[src/rtl/obi_arb_pkg.sv]
// Shared types and helpers for the OBI round-robin arbiter.
// rr_pick works on a fixed 8-bit request vector, which covers the 2..8 port range.
package obi_arb_pkg;

    localparam int unsigned OBI_BE_WIDTH   = 4;
    localparam int unsigned OBI_ADDR_WIDTH = 32;
    localparam int unsigned OBI_DATA_WIDTH = 32;
    localparam int unsigned OBI_MAX_REQ    = 8;
    localparam int unsigned OBI_REQ_IDX_W  = 3;

    // One initiator's address-phase bundle at the SoC's native widths.
    typedef struct packed {
        logic [OBI_ADDR_WIDTH-1:0] addr;
        logic                      we;
        logic [OBI_BE_WIDTH-1:0]   be;
        logic [OBI_DATA_WIDTH-1:0] wdata;
    } obi_req_t;

    typedef struct packed {
        logic                     found;
        logic [OBI_REQ_IDX_W-1:0] idx;
    } rr_pick_t;

    // Returns the first asserted request at or above ptr, wrapping modulo num.
    // Fixed priority is the same search with ptr tied to zero.
    function automatic rr_pick_t rr_pick(input logic [OBI_MAX_REQ-1:0]   req,
                                         input logic [OBI_REQ_IDX_W-1:0] ptr,
                                         input int unsigned              num);
        rr_pick_t    res;
        int unsigned k;
        res.found = 1'b0;
        res.idx   = '0;
        for (int unsigned i = 0; i < OBI_MAX_REQ; i++) begin
            if (i < num) begin
                k = 32'(ptr) + i;
                if (k >= num) begin
                    k = k - num;
                end
                if (!res.found && req[k[OBI_REQ_IDX_W-1:0]]) begin
                    res.found = 1'b1;
                    res.idx   = k[OBI_REQ_IDX_W-1:0];
                end
            end
        end
        return res;
    endfunction

endpackage

[src/rtl/obi_arb_id_fifo.sv]
// In-order FIFO of initiator indices, one entry per granted but unanswered
// transaction. Occupancy is tracked with a counter; pointers wrap at DEPTH.
module obi_arb_id_fifo #(
    parameter int unsigned WIDTH = 1,
    parameter int unsigned DEPTH = 2
) (
    input  logic             clk_i,
    input  logic             rst_ni,
    input  logic             push,
    input  logic             pop,
    input  logic [WIDTH-1:0] din,
    output logic [WIDTH-1:0] dout,
    output logic             full,
    output logic             empty
);

    localparam int unsigned PTR_W = (DEPTH > 1) ? $clog2(DEPTH) : 1;
    localparam int unsigned CNT_W = $clog2(DEPTH + 1);

    logic [WIDTH-1:0] mem [DEPTH];
    logic [PTR_W-1:0] wr_ptr;
    logic [PTR_W-1:0] rd_ptr;
    logic [CNT_W-1:0] count;
    logic             push_ok;
    logic             pop_ok;

    assign full    = (count == CNT_W'(DEPTH));
    assign empty   = (count == '0);
    assign push_ok = push && !full;
    assign pop_ok  = pop && !empty;
    assign dout    = mem[rd_ptr];

    // Storage needs no reset: an entry is only read after it has been written.
    always_ff @(posedge clk_i) begin
        if (push_ok) begin
            mem[wr_ptr] <= din;
        end
    end

    // Pointer and occupancy update; simultaneous push and pop leave count unchanged.
    always_ff @(posedge clk_i or negedge rst_ni) begin
        if (!rst_ni) begin
            wr_ptr <= '0;
            rd_ptr <= '0;
            count  <= '0;
        end else begin
            if (push_ok) begin
                wr_ptr <= (wr_ptr == PTR_W'(DEPTH - 1)) ? '0 : wr_ptr + 1'b1;
            end
            if (pop_ok) begin
                rd_ptr <= (rd_ptr == PTR_W'(DEPTH - 1)) ? '0 : rd_ptr + 1'b1;
            end
            if (push_ok && !pop_ok) begin
                count <= count + 1'b1;
            end else if (pop_ok && !push_ok) begin
                count <= count - 1'b1;
            end
        end
    end

endmodule

[src/rtl/obi_rr_arbiter.sv]
// Round-robin arbiter sharing one OBI target among NUM_REQ initiators.
// A pending address phase is locked until granted; responses are routed back
// in order through an ID FIFO.
// Define OBI_ARB_FIXED_PRIO_EN for lowest-index-wins selection (no rr pointer).
// While locked, the target request follows the locked initiator's req, so an
// initiator withdrawing early drops t_req_o, releases the lock and flags err_o.
module obi_rr_arbiter
    import obi_arb_pkg::*;
#(
    parameter int unsigned NUM_REQ         = 2,
    parameter int unsigned ADDR_WIDTH      = 32,
    parameter int unsigned DATA_WIDTH      = 32,
    parameter int unsigned MAX_OUTSTANDING = 2
) (
    input  logic                               clk_i,
    input  logic                               rst_ni,
    input  logic [NUM_REQ-1:0]                 req_i,
    output logic [NUM_REQ-1:0]                 gnt_o,
    input  logic [NUM_REQ*ADDR_WIDTH-1:0]      addr_i,
    input  logic [NUM_REQ-1:0]                 we_i,
    input  logic [NUM_REQ*OBI_BE_WIDTH-1:0]    be_i,
    input  logic [NUM_REQ*DATA_WIDTH-1:0]      wdata_i,
    output logic [NUM_REQ-1:0]                 rvalid_o,
    output logic [DATA_WIDTH-1:0]              rdata_o,
    output logic                               t_req_o,
    input  logic                               t_gnt_i,
    output logic [ADDR_WIDTH-1:0]              t_addr_o,
    output logic                               t_we_o,
    output logic [OBI_BE_WIDTH-1:0]            t_be_o,
    output logic [DATA_WIDTH-1:0]              t_wdata_o,
    input  logic                               t_rvalid_i,
    input  logic [DATA_WIDTH-1:0]              t_rdata_i,
    output logic                               busy_o,
    output logic                               err_o
);

    localparam int unsigned IDX_W = (NUM_REQ > 1) ? $clog2(NUM_REQ) : 1;

    logic             lock_q;
    logic [IDX_W-1:0] lock_idx_q;
    logic             err_q;
    logic [IDX_W-1:0] ptr;
    rr_pick_t         pick;
    logic [IDX_W-1:0] winner;
    logic             sel_req;
    logic             grant;
    logic             fifo_push;
    logic             fifo_pop;
    logic [IDX_W-1:0] fifo_dout;
    logic             fifo_full;
    logic             fifo_empty;

`ifdef OBI_ARB_FIXED_PRIO_EN
    assign ptr = '0;
`else
    logic [IDX_W-1:0] rr_ptr_q;

    assign ptr = rr_ptr_q;

    // Advance the round-robin pointer past each granted initiator.
    always_ff @(posedge clk_i or negedge rst_ni) begin
        if (!rst_ni) begin
            rr_ptr_q <= '0;
        end else if (grant) begin
            rr_ptr_q <= (winner == IDX_W'(NUM_REQ - 1)) ? '0 : winner + 1'b1;
        end
    end
`endif

    // Pick the winner: the locked index if an address phase is pending, else a fresh search.
    always_comb begin
        pick    = rr_pick(OBI_MAX_REQ'(req_i), OBI_REQ_IDX_W'(ptr), NUM_REQ);
        winner  = lock_q ? lock_idx_q : IDX_W'(pick.idx);
        sel_req = lock_q ? req_i[lock_idx_q] : pick.found;
    end

    assign t_req_o   = sel_req && !fifo_full;
    assign grant     = t_req_o && t_gnt_i;
    assign fifo_push = grant;
    assign fifo_pop  = t_rvalid_i && !fifo_empty;
    assign rdata_o   = t_rdata_i;
    assign busy_o    = !fifo_empty || t_req_o;
    assign err_o     = err_q;

    // Address-phase mux plus one-hot grant and response routing; all zero when idle.
    always_comb begin
        t_addr_o  = '0;
        t_we_o    = 1'b0;
        t_be_o    = '0;
        t_wdata_o = '0;
        gnt_o     = '0;
        rvalid_o  = '0;
        for (int unsigned k = 0; k < NUM_REQ; k++) begin
            if (t_req_o && (winner == IDX_W'(k))) begin
                t_addr_o  = addr_i[k*ADDR_WIDTH +: ADDR_WIDTH];
                t_we_o    = we_i[k];
                t_be_o    = be_i[k*OBI_BE_WIDTH +: OBI_BE_WIDTH];
                t_wdata_o = wdata_i[k*DATA_WIDTH +: DATA_WIDTH];
                gnt_o[k]  = grant;
            end
            if (fifo_pop && (fifo_dout == IDX_W'(k))) begin
                rvalid_o[k] = 1'b1;
            end
        end
    end

    // Lock a stalled address phase and keep a sticky record of protocol violations.
    always_ff @(posedge clk_i or negedge rst_ni) begin
        if (!rst_ni) begin
            lock_q     <= 1'b0;
            lock_idx_q <= '0;
            err_q      <= 1'b0;
        end else begin
            lock_q <= t_req_o && !t_gnt_i;
            if (t_req_o && !t_gnt_i) begin
                lock_idx_q <= winner;
            end
            if ((t_rvalid_i && fifo_empty) || (lock_q && !req_i[lock_idx_q])) begin
                err_q <= 1'b1;
            end
        end
    end

    obi_arb_id_fifo #(
        .WIDTH (IDX_W),
        .DEPTH (MAX_OUTSTANDING)
    ) u_id_fifo (
        .clk_i  (clk_i),
        .rst_ni (rst_ni),
        .push   (fifo_push),
        .pop    (fifo_pop),
        .din    (winner),
        .dout   (fifo_dout),
        .full   (fifo_full),
        .empty  (fifo_empty)
    );

endmodule

[config.mk]
export PLATFORM = ihp-sg13g2
export DESIGN_NAME = obi_rr_arbiter
export DESIGN_NICKNAME = d
export VERILOG_FILES = /design/src/rtl/obi_arb_pkg.sv /design/src/rtl/obi_arb_id_fifo.sv /design/src/rtl/obi_rr_arbiter.sv
export SDC_FILE = /design/constraint.sdc
export NUM_CORES = 1
export LEC_CHECK = 0
export BUFFER_PORTS_ARGS = -buffer_cell sg13g2_buf_4
export CAP_MARGIN = 20
export CORE_MARGIN = 25
export CORE_UTILIZATION = 42
export CTS_CLUSTER_SIZE = 5
export DETAILED_ROUTE_END_ITERATION = 6
export GPL_TIMING_DRIVEN = 0
export HOLD_SLACK_MARGIN = 0.12
export PLACE_DENSITY = 0.9
export SETUP_SLACK_MARGIN = 0.5
export SYNTH_ARGS = -nofsm -noshare
export SYNTH_HDL_FRONTEND = slang
export SYNTH_SLANG_ARGS = --single-unit
export TNS_END_PERCENT = 20
[constraint.sdc]
create_clock -name clk_i -period 2.05 [get_ports clk_i]
set_input_delay 0.5125 -clock clk_i [delete_from_list [all_inputs] [get_ports clk_i]]
set_output_delay 0.5125 -clock clk_i [all_outputs]
set_load 0.01 [all_outputs]
==> impl_metrics.env, run 1 <==
export IMPL_status="aborted with a tool error"
export IMPL_haltStage="4_1_cts"
export IMPL_firstError="[ERROR DPL-0033] detailed placement checks failed during check placement."
export IMPL_yosysSeqAreaShare=0.119
export IMPL_cts_setup_buffers=4
export IMPL_place_gp_congestion=0.672
export IMPL_dieHeight_um=149
export IMPL_dp_final_hpwl_mm=18.0
export IMPL_syn_avg_cell_area_um2=12.5
export IMPL_cts_max_level=1
export IMPL_synth_distinct_cells=28
export IMPL_synth_area_um2=4110
export IMPL_port_buffers=251
export IMPL_dpl_instance_area_um2=7930
export IMPL_root_buffer="buf_4"
export IMPL_synth_seq_cells=10
export IMPL_fp_dieW_um=149
export IMPL_cts_buffers=3
export IMPL_initial_core_util=0.442
export IMPL_clockBufferDepth=2
export IMPL_yosysWarnings=1
export IMPL_ios=284
export IMPL_cts_hold_buf=0
export IMPL_cts_sinks=10
export IMPL_cts_resized=163
export IMPL_core_rowCount=25
export IMPL_place_ws_ns=-0.567
export IMPL_syn_inst=329
[synthesized netlist by cell type, drive strengths merged]
master | count | area, um^2
a221oi | 1 | 14.5
a21o | 1 | 12.7
buf | 58 | 1020
nor2b | 3 | 30.8
and2 | 5 | 45.4
dfrbpq | 10 | 490
tiehi | 1 | 7.26
a22oi | 1 | 10.8
nor2 | 5 | 36.3
nand2b | 6 | 59.9
o21ai | 4 | 36.3
nand3 | 1 | 9.07
nor3 | 5 | 45.4
inv | 3 | 16.3
nand2 | 139 | 1050
or3 | 3 | 38.1
mux2 | 5 | 90.7
xnor2 | 2 | 29.0
nor4 | 1 | 10.9
a21oi | 75 | 1060
[per-stage QoR]
stage               instances  hold slack [ns]
global placement          581            0.283
floorplan                 330            0.268
detailed placement        605            0.285
[cells by family after synthesis]
family	after synthesis	synth area share
DFF	10	0.119
xor gates and xnor gates	2	0.00707
and+or+nand+nor	168	0.322
muxes	5	0.0221
AOI/OAI and AO/OA	82	0.277
buffers and inverters	61	0.251
other	1	0.00177
==> run 2: changes to the inputs <==
Settings changed: CORE_UTILIZATION 42 to 35, CTS_CLUSTER_SIZE 5 to not set, HOLD_SLACK_MARGIN 0.12 to not set, PLACE_DENSITY 0.9 to not set, PLACE_DENSITY_LB_ADDON set to 0.15, SETUP_SLACK_MARGIN 0.5 to not set.
==> run 2 against run 1 <==
  * The flow now finishes without violations
  * Synthesized cell count is the same
  * Synthesized area is the same
==> impl_metrics.env, run 2 <==
export IMPL_vias_per_cell=4.72
export IMPL_cts_max_level=1
export IMPL_num_tap_cells=0
export IMPL_grt_pass1_wl_mm=25.4
export IMPL_worst_setup_path_end_kind="primary output"
export IMPL_fmax_mhz=504
export IMPL_syn_inst=329
export IMPL_cp_max_fo=8
export IMPL_root_buffer="buf_4"
export IMPL_arrival_ns=1.47
export IMPL_timing_hold_violations_final=0
export IMPL_wl_metal4_um=468
export IMPL_overflow=0
export IMPL_wl_metal3_mm=8.38
export IMPL_nets=787
export IMPL_core_rowCount=28
export IMPL_top_layer="Metal4"
export IMPL_holdWs_ns=0.297
export IMPL_status="completed"
export IMPL_diodes=0
export IMPL_port_buffers=251
export IMPL_timing_worst_setup_path_type="primary input to primary output"
export IMPL_wl_metal2_mm=9.43
export IMPL_hold_path_class="flip-flop to flip-flop"
export IMPL_synth_top_flop_cell="dfrbpq_1"
export IMPL_clk_latency_ns=0.17
export IMPL_core_area_um2=11400
export IMPL_drc=0
export IMPL_syn_avg_cell_area_um2=12.5
export IMPL_antenna_left=0
export IMPL_synth_area_um2=4110
export IMPL_setup_slack_ns=0.0657
export IMPL_top_regs="u_id_fifo.count (2), u_id_fifo.mem (2)"
export IMPL_routed_wl_mm=18.3
export IMPL_drive_above_1_share=0.635
export IMPL_final_common_cell="buf_4"
export IMPL_yosysWarnings=1
export IMPL_fin_util=0.713
export IMPL_synth_distinct_cells=28
export IMPL_yosysSeqAreaShare=0.119
export IMPL_max_slew_margin=0.934
export IMPL_grt_pass1_vias=3205
export IMPL_fin_crit_sh=0.968
export IMPL_dieHeight_um=158
export IMPL_synth_seq_cells=10
export IMPL_setup_violations_final=0
export IMPL_drv_cap=0
export IMPL_drv_fanout=0
export IMPL_ys_top_cells_by_count="nand2_1 (129), a21oi_2 (70), buf_1 (32)"
export IMPL_final_cell_mix="buf_4 (262), nand2_1 (127), a21oi_2 (70)"
export IMPL_worstMarginPinSlew_ns=0.166
export IMPL_cts_tree="done"
export IMPL_wl_per_cell_um=30.0
export IMPL_place_ws_ns=-0.556
export IMPL_power_density_nw_per_um2=376
export IMPL_dp_final_hpwl_mm=16.8
export IMPL_slew_viol_final=0
export IMPL_die_area_um2=25100
export IMPL_initial_core_util=0.361
export IMPL_netlist_top_cells_area="a21oi_2 (25%), nand2_1 (23%), buf_16 (15%), dfrbpq_1 (12%), buf_1 (5.7%)"
export IMPL_vias=2876
export IMPL_fin_cells=609
export IMPL_area_growth_pct=97.6
export IMPL_fp_dieW_um=158
export IMPL_start_kind="primary input"
export IMPL_first_pass_iters=4
export IMPL_finClkSkew_ns=0.00103
export IMPL_fin_crit_ns=1.98
export IMPL_placed_cells=605
export IMPL_p_leak_nw=303
export IMPL_rsz0062_at_grt="no"
export IMPL_ios=284
export IMPL_yosysTopAreaCellShare=0.247
export IMPL_cts_buffers=3
export IMPL_required_ns=1.54
export IMPL_antenna_found_initial=0
export IMPL_vdd_drop_max_mv=8.20
export IMPL_yosysMostFrequentCell="nand2_1"
export IMPL_grt_max_degree=9
export IMPL_yosys_area_top_type="a21oi_2"
export IMPL_grtUsageTotal=0.0950
export IMPL_drtIter0Drc=132
export IMPL_place_gp_congestion=0.640
export IMPL_cts_sinks=10
export IMPL_clk_pin_slew_ns=0.04
export IMPL_clockBufferDepth=2
-- run 2: worst paths after layout --
| kind | start | endpoint | slack, ns | cells after the start |
|---|---|---|---|---|
| worst min-delay path | u_id_fifo.rd_ptr$_DFFE_PN0P_ | u_id_fifo.rd_ptr$_DFFE_PN0P_ | 0.30 | 1 |
| worst max register to register | lock_q$_DFF_PN0_ | u_id_fifo.count[0]$_DFFE_PN0P_ | 0.88 | 6 |
| max in group asynchronous | rst_ni | ptr$_DFFE_PN0P_ | 1.47 | 1 |
| min in group asynchronous | rst_ni | u_id_fifo.rd_ptr$_DFFE_PN0P_ | 0.56 | 1 |
| worst max-delay path | req_i[1] | t_wdata_o[23] | 0.07 | 10 |
| worst min register to register | u_id_fifo.rd_ptr$_DFFE_PN0P_ | u_id_fifo.rd_ptr$_DFFE_PN0P_ | 0.30 | 1 |
-- run 2: power by group --
group / internal (mW) / switching (mW)
Clock: 0.0537 / 0.0428
Combinational: 1.47 / 1.07
Sequential: 0.369 / 0.0473
-- run 2: timing repair --
action,4_1_cts,5_1_grt
hold buffers,0,0
endpoints found under the setup margin,69,65
pin swaps,1,1
resized for setup,20,16
setup buffers,0,1
-- run 2: worst max-delay path: stages --
cell and delay, ns:
buf_4 0.08, nor2b_2 0.12, a21o_1 0.14, buf_8 0.08, buf_16 0.09, buf_16 0.07, buf_4 0.10, nand2_1 0.08
a21oi_2 0.08, buf_4 0.11
-- run 2: logic make-up (layout without fill, tap and decap cells) --
family / Yosys count / count (layout) / synth area share
mux: 5 / 5 / 0.0221
simple gates: 168 / 168 / 0.322
buf+inv: 61 / 340 / 0.251
compound gates: 82 / 82 / 0.277
flops: 10 / 10 / 0.119
xor+xnor: 2 / 2 / 0.00707
other cells: 1 / 2 / 0.00177
-- run 2: cell type report --
| class | instances | area [um^2] |
|---|---|---|
| repair buffers | 276 | 3950 |
| fillers | 575 | 3270 |
| tie cells | 2 | 14.5 |
| inverters | 3 | 16.3 |
| clock buffers | 3 | 43.5 |
| multi-input cells | 257 | 2580 |
| plain buffers | 58 | 1020 |
| flip-flops and latches | 10 | 490 |
-- run 2: layer usage --
metal,vias up,global-route usage
Metal1,1596,-
Metal3,40,0.158
Metal4,0,0.00390
Metal2,1240,0.226
Metal5,-,0
-- run 2: through the flow --
stage	TNS [ns]	cell area, um^2	power (mW)
floorplan	0	4110	1.79
finish	0	8110	3.05
global route	0	8110	3.25
global placement	0	7760	2.77
detailed placement	-31.11	7930	2.90
CTS	0	8030	3.03
No activity file was read; power rests on OpenSTA's default activity.
==> run 3: changes to the inputs <==
==> constraint.sdc (replaced) <==
create_clock -name clk_i -period 2.05 [get_ports clk_i]
set_input_delay 0 -clock clk_i [delete_from_list [all_inputs] [get_ports clk_i]]
set_output_delay 0 -clock clk_i [all_outputs]
set_load 0.01 [all_outputs]
==> run 3 against run 2 <==
  * Maximum frequency is 5.0% higher
  * Global-route usage unchanged
  * Clock power barely moved
  * First-iteration DRC count is 11% higher
  * Clock skew hardly changed
==> impl_metrics.env, run 3 (synthesis results as in run 2) <==
export IMPL_status="completed"
export IMPL_grt_pass1_vias=3211
export IMPL_vdd_drop_max_mv=8.19
export IMPL_arrival_ns=1.89
export IMPL_wl_metal4_um=350
export IMPL_vias_per_cell=4.74
export IMPL_tns_ns=0
export IMPL_cts_buffers=3
export IMPL_p_sw_frac=0.387
export IMPL_critical_path_cell_count=9
export IMPL_final_common_cell="buf_4"
export IMPL_routed_wl_mm=18.1
export IMPL_clk_latency_ns=0.17
export IMPL_fmax_mhz=529
export IMPL_setup_violations_final=0
export IMPL_placed_cells=605
export IMPL_drv_fanout=0
export IMPL_finClkSkew_ns=0.00142
export IMPL_start_kind="flip-flop"
export IMPL_root_buffer="buf_4"
export IMPL_place_gp_congestion=0.640
export IMPL_fin_crit_sh=0.922
export IMPL_initial_core_util=0.361
export IMPL_top_regs="u_id_fifo.count (2), u_id_fifo.mem (2)"
export IMPL_p_total_mw=2.98
export IMPL_r2r_slack_ns=0.66
export IMPL_rsz0062_at_grt="no"
export IMPL_fin_util=0.702
export IMPL_critPathBufInv=5
export IMPL_grt_pass1_wl_mm=25.5
export IMPL_fillCellCount=584
export IMPL_cp_top_family="buffers and inverters"
export IMPL_r2r_end="u_id_fifo.mem[1]$_DFFE_PP_"
export IMPL_r2r_start="lock_q$_DFF_PN0_"
export IMPL_die_area_um2=25100
export IMPL_timing_hold_violations_final=0
export IMPL_drv_cap=0
export IMPL_cp_startpoint="lock_q$_DFF_PN0_"
export IMPL_num_tap_cells=0
export IMPL_wl_metal3_mm=8.34
export IMPL_vias=2889
export IMPL_drc=0
export IMPL_fin_cells=609
export IMPL_cpPeakStageDelay_ns=0.43
export IMPL_fp_dieW_um=158
export IMPL_cellInternalPower_mw=1.83
export IMPL_comb_power_share=0.829
export IMPL_seq_power_share=0.139
export IMPL_core_area_um2=11400
export IMPL_dp_final_hpwl_mm=16.8
export IMPL_antenna_left=0
export IMPL_cts_max_level=1
export IMPL_timing_worst_setup_path_type="flip-flop to primary output"
export IMPL_cts_sinks=10
export IMPL_slew_viol_final=0
export IMPL_cts_tree="done"
export IMPL_fin_crit_ns=1.89
export IMPL_pwr_share_clk=0.032
export IMPL_drive_above_1_share=0.594
export IMPL_core_rowCount=28
export IMPL_worst_setup_path_end_kind="primary output"
export IMPL_grtUsageTotal=0.0950
export IMPL_nets=787
export IMPL_crit_path_top_delay_cell="buf_1"
export IMPL_p_leak_nw=306
export IMPL_wl_metal2_mm=9.44
export IMPL_overflow=0
export IMPL_max_slew_margin=0.778
export IMPL_required_ns=2.05
export IMPL_endpoint="t_wdata_o[5]"
export IMPL_hold_path_class="primary input to async pin"
export IMPL_drtIter0Drc=146
export IMPL_cp_common_cell="buf_1"
export IMPL_cts_resized=0
export IMPL_worstMarginPinSlew_ns=0.557
export IMPL_diodes=0
export IMPL_final_cell_mix="buf_4 (256), nand2_1 (129), a21oi_2 (70)"
export IMPL_cp_max_fo=8
export IMPL_area_growth_pct=94.6
export IMPL_wl_per_cell_um=29.8
export IMPL_crit_chain="and2_1 > a21o_1 > buf_8 > buf_1 > buf_16 > buf_1 > nand2_2 > a21oi_2 > buf_4"
export IMPL_clockBufferDepth=2
export IMPL_dieHeight_um=158
export IMPL_power_density_nw_per_um2=373
export IMPL_p_sw_mw=1.15
export IMPL_holdWs_ns=0.0485
export IMPL_port_buffers=251
export IMPL_first_pass_iters=4
export IMPL_cts_setup_buffers=0
export IMPL_reg2reg_depth=6
export IMPL_grt_max_degree=9
export IMPL_ios=284
export IMPL_clk_pin_slew_ns=0.04
export IMPL_antenna_found_initial=0
[run 3: metal layers]
layer   up-vias  GRT usage  share of wire
Metal1     1598          -              -
Metal2     1234      0.228           0.52
Metal3       57      0.158           0.46
Metal4        0    0.00130          0.019
Metal5        -          0              0
[run 3: through the flow]
stage                     area, um^2  setup slack, ns
after global routing            7990           0.0287
after detailed placement        7930            0.340
final                           7990            0.159
after floorplan                 4110             1.12
after CTS                       7990            0.140
after global placement          7760             1.07
[run 3: layout make-up]
class	count	area (um^2)	share of cell area
plain buffers	58	1020	0.127
clock buffers	3	43.5	0.00545
inverters	3	16.3	0.00204
multi-input cells	257	2580	0.322
flip-flops and latches	10	490	0.0613
tie cells	2	14.5	0.00182
repair buffers	276	3830	0.480
[run 3: power groups by stage]
stage,registers (mW),logic (mW),clock network [mW]
2_1_floorplan,0.404,1.39,0
3_5_place_dp,0.419,2.48,0
4_1_cts,0.416,2.49,0.0988
3_3_place_gp,0.414,2.36,0
5_1_grt,0.425,2.65,0.105
6_report,0.414,2.47,0.0963
[run 3: worst min path at each step]
stage	depth (start not counted)	startpoint	endpoint	slack (ns)
after floorplan	1	t_gnt_i	lock_q$_DFF_PN0_	0.06
after global placement	2	t_rdata_i[15]	rdata_o[15]	0.13
after detailed placement	2	t_rdata_i[19]	rdata_o[19]	0.13
after CTS	3	req_i[0]	lock_q$_DFF_PN0_	0.04
after global routing	1	rst_ni	u_id_fifo.rd_ptr$_DFFE_PN0P_	0.05
final	1	rst_ni	u_id_fifo.rd_ptr$_DFFE_PN0P_	0.05
[run 3: what timing repair did]
action                                  CTS  global route
endpoints found under the hold margin     1             0
endpoints found under the setup margin    0             0
hold buffers                              1             0
==> run 4: changes to the inputs <==
Settings changed: RECOVER_POWER set to 100.
==> run 4 against run 3 <==
  * Register-to-register slack improved by 0.11 ns
  * Largest cell class unchanged
  * Sequential power barely moved
  * Clock power barely moved
  * Count of clock-buffer cells in the layout did not move
  * Critical path type unchanged
  * Utilization fell by 5.8 points
  * Highest routed layer unchanged
==> impl_metrics.env, run 4 (synthesis results as in run 2) <==
export IMPL_p_total_mw=2.61
export IMPL_cellInternalPower_mw=1.53
export IMPL_setup_violations_final=0
export IMPL_antenna_left=0
export IMPL_pwr_share_clk=0.037
export IMPL_vias=2913
export IMPL_cpPeakStageDelay_ns=0.31
export IMPL_overflow=0
export IMPL_cts_max_level=1
export IMPL_final_cell_mix="buf_4 (182), nand2_1 (134), buf_1 (105)"
export IMPL_fin_util=0.644
export IMPL_wl_per_cell_um=30.2
export IMPL_core_area_um2=11400
export IMPL_comb_power_share=0.804
export IMPL_arrival_ns=1.84
export IMPL_nets=787
export IMPL_die_area_um2=25100
export IMPL_top_regs="u_id_fifo.count (2), u_id_fifo.mem (2)"
export IMPL_first_pass_iters=4
export IMPL_max_slew_margin=0.874
export IMPL_grt_pass1_vias=3211
export IMPL_cts_sinks=10
export IMPL_antenna_found_initial=0
export IMPL_dp_final_hpwl_mm=16.8
export IMPL_p_sw_frac=0.413
export IMPL_cts_buffers=3
export IMPL_r2r_slack_ns=0.77
export IMPL_final_area_um2=7330
export IMPL_dpl_instance_area_um2=7930
export IMPL_timing_worst_setup_path_type="flip-flop to primary output"
export IMPL_grt_pass1_wl_mm=25.5
export IMPL_drv_cap=0
export IMPL_slew_viol_final=0
export IMPL_clk_pin_slew_ns=0.04
export IMPL_vdd_drop_max_mv=4.46
export IMPL_status="completed"
export IMPL_fmax_mhz=544
export IMPL_grt_max_degree=9
export IMPL_routed_wl_mm=18.4
export IMPL_p_sw_mw=1.07
export IMPL_core_rowCount=28
export IMPL_worst_setup_path_end_kind="primary output"
export IMPL_power_density_nw_per_um2=356
export IMPL_clk_latency_ns=0.17
export IMPL_drv_fanout=0
export IMPL_grtUsageTotal=0.0950
export IMPL_num_tap_cells=0
export IMPL_clockBufferDepth=2
export IMPL_dieHeight_um=158
export IMPL_cp_max_fo=8
export IMPL_cp_common_cell="buf_1"
export IMPL_cts_tree="done"
export IMPL_drc=0
export IMPL_crit_chain="and2_1 > a21o_1 > buf_8 > buf_1 > dlygate4sd2_1 > buf_1 > nand2_1 > a21oi_2 > dlygate4sd1_1"
export IMPL_drtIter0Drc=141
export IMPL_crit_path_top_delay_cell="dlygate4sd2_1"
export IMPL_port_buffers=251
export IMPL_fin_crit_sh=0.897
export IMPL_area_growth_pct=78.4
export IMPL_ios=284
export IMPL_required_ns=2.05
export IMPL_critPathBufInv=5
export IMPL_diodes=0
export IMPL_hold_path_class="primary input to flip-flop"
export IMPL_worstMarginPinSlew_ns=0.315
export IMPL_fin_crit_ns=1.84
export IMPL_final_common_cell="buf_4"
export IMPL_start_kind="flip-flop"
export IMPL_tns_ns=0
export IMPL_place_gp_congestion=0.640
export IMPL_finClkSkew_ns=0.00151
export IMPL_fp_dieW_um=158
export IMPL_cp_top_family="buffers and inverters"
export IMPL_initial_core_util=0.361
export IMPL_drive_above_1_share=0.415
export IMPL_timing_hold_violations_final=0
export IMPL_root_buffer="buf_4"
export IMPL_seq_power_share=0.159
export IMPL_p_leak_nw=317
export IMPL_rsz0062_at_grt="no"
export IMPL_vias_per_cell=4.78
-- run 4: power by group through the flow --
stage	logic [mW]	clock network (mW)	registers (mW)
2_1_floorplan	1.39	0	0.404
3_3_place_gp	2.36	0	0.414
4_1_cts	2.49	0.0988	0.416
3_5_place_dp	2.48	0	0.419
5_1_grt	2.27	0.105	0.425
6_report	2.10	0.0963	0.414
-- run 4: path summary, 6_finish.rpt --
path / from / depth (start not counted) / end
min reg2reg: u_id_fifo.rd_ptr$_DFFE_PN0P_ / 1 / u_id_fifo.rd_ptr$_DFFE_PN0P_
max: lock_q$_DFF_PN0_ / 9 / t_wdata_o[8]
min: req_i[0] / 3 / lock_q$_DFF_PN0_
max reg2reg: lock_q$_DFF_PN0_ / 6 / u_id_fifo.count[0]$_DFFE_PN0P_
max in group asynchronous: rst_ni / 1 / ptr$_DFFE_PN0P_
min in group asynchronous: rst_ni / 1 / u_id_fifo.rd_ptr$_DFFE_PN0P_
-- run 4: layer usage --
layer / vias to the layer above / part of all wire / wire length (um) / track usage
Metal1: 1599 / - / - / -
Metal2: 1273 / 0.52 / 9580 / 0.228
Metal3: 41 / 0.46 / 8540 / 0.158
Metal4: 0 / 0.014 / 258 / 0.00130
Metal5: - / 0 / 0 / 0
-- run 4: tightest hold or removal path: cells and delay by family --
kind	cells	cell delay, ns
AOI/OAI and AO/OA	1	0.06
and+or+nand+nor	1	0.04
buffers and inverters	1	0.08
-- run 4: what timing repair did --
item	in CTS	in global routing
setup buffers	0	0
gates resized for setup	0	0
endpoints found under the hold margin	1	0
hold buffers	1	0
-- run 4: metrics by stage --
stage,setup WS (ns),cells,hold slack [ns]
final,0.211,609,0.0500
after global routing,0.0625,609,0.0617
after CTS,0.140,609,0.0422
after detailed placement,0.340,605,0.126
after global placement,1.07,581,0.126
after floorplan,1.12,330,0.0607
-- run 4: layout make-up --
| class | instances | area, um^2 |
|---|---|---|
| repair buffers | 276 | 3490 |
| inverters | 3 | 16.3 |
| plain buffers | 58 | 855 |
| fillers | 667 | 4050 |
| multi-input cells | 257 | 2420 |
| flip-flops and latches | 10 | 490 |
| tie cells | 2 | 14.5 |
| clock buffers | 3 | 43.5 |
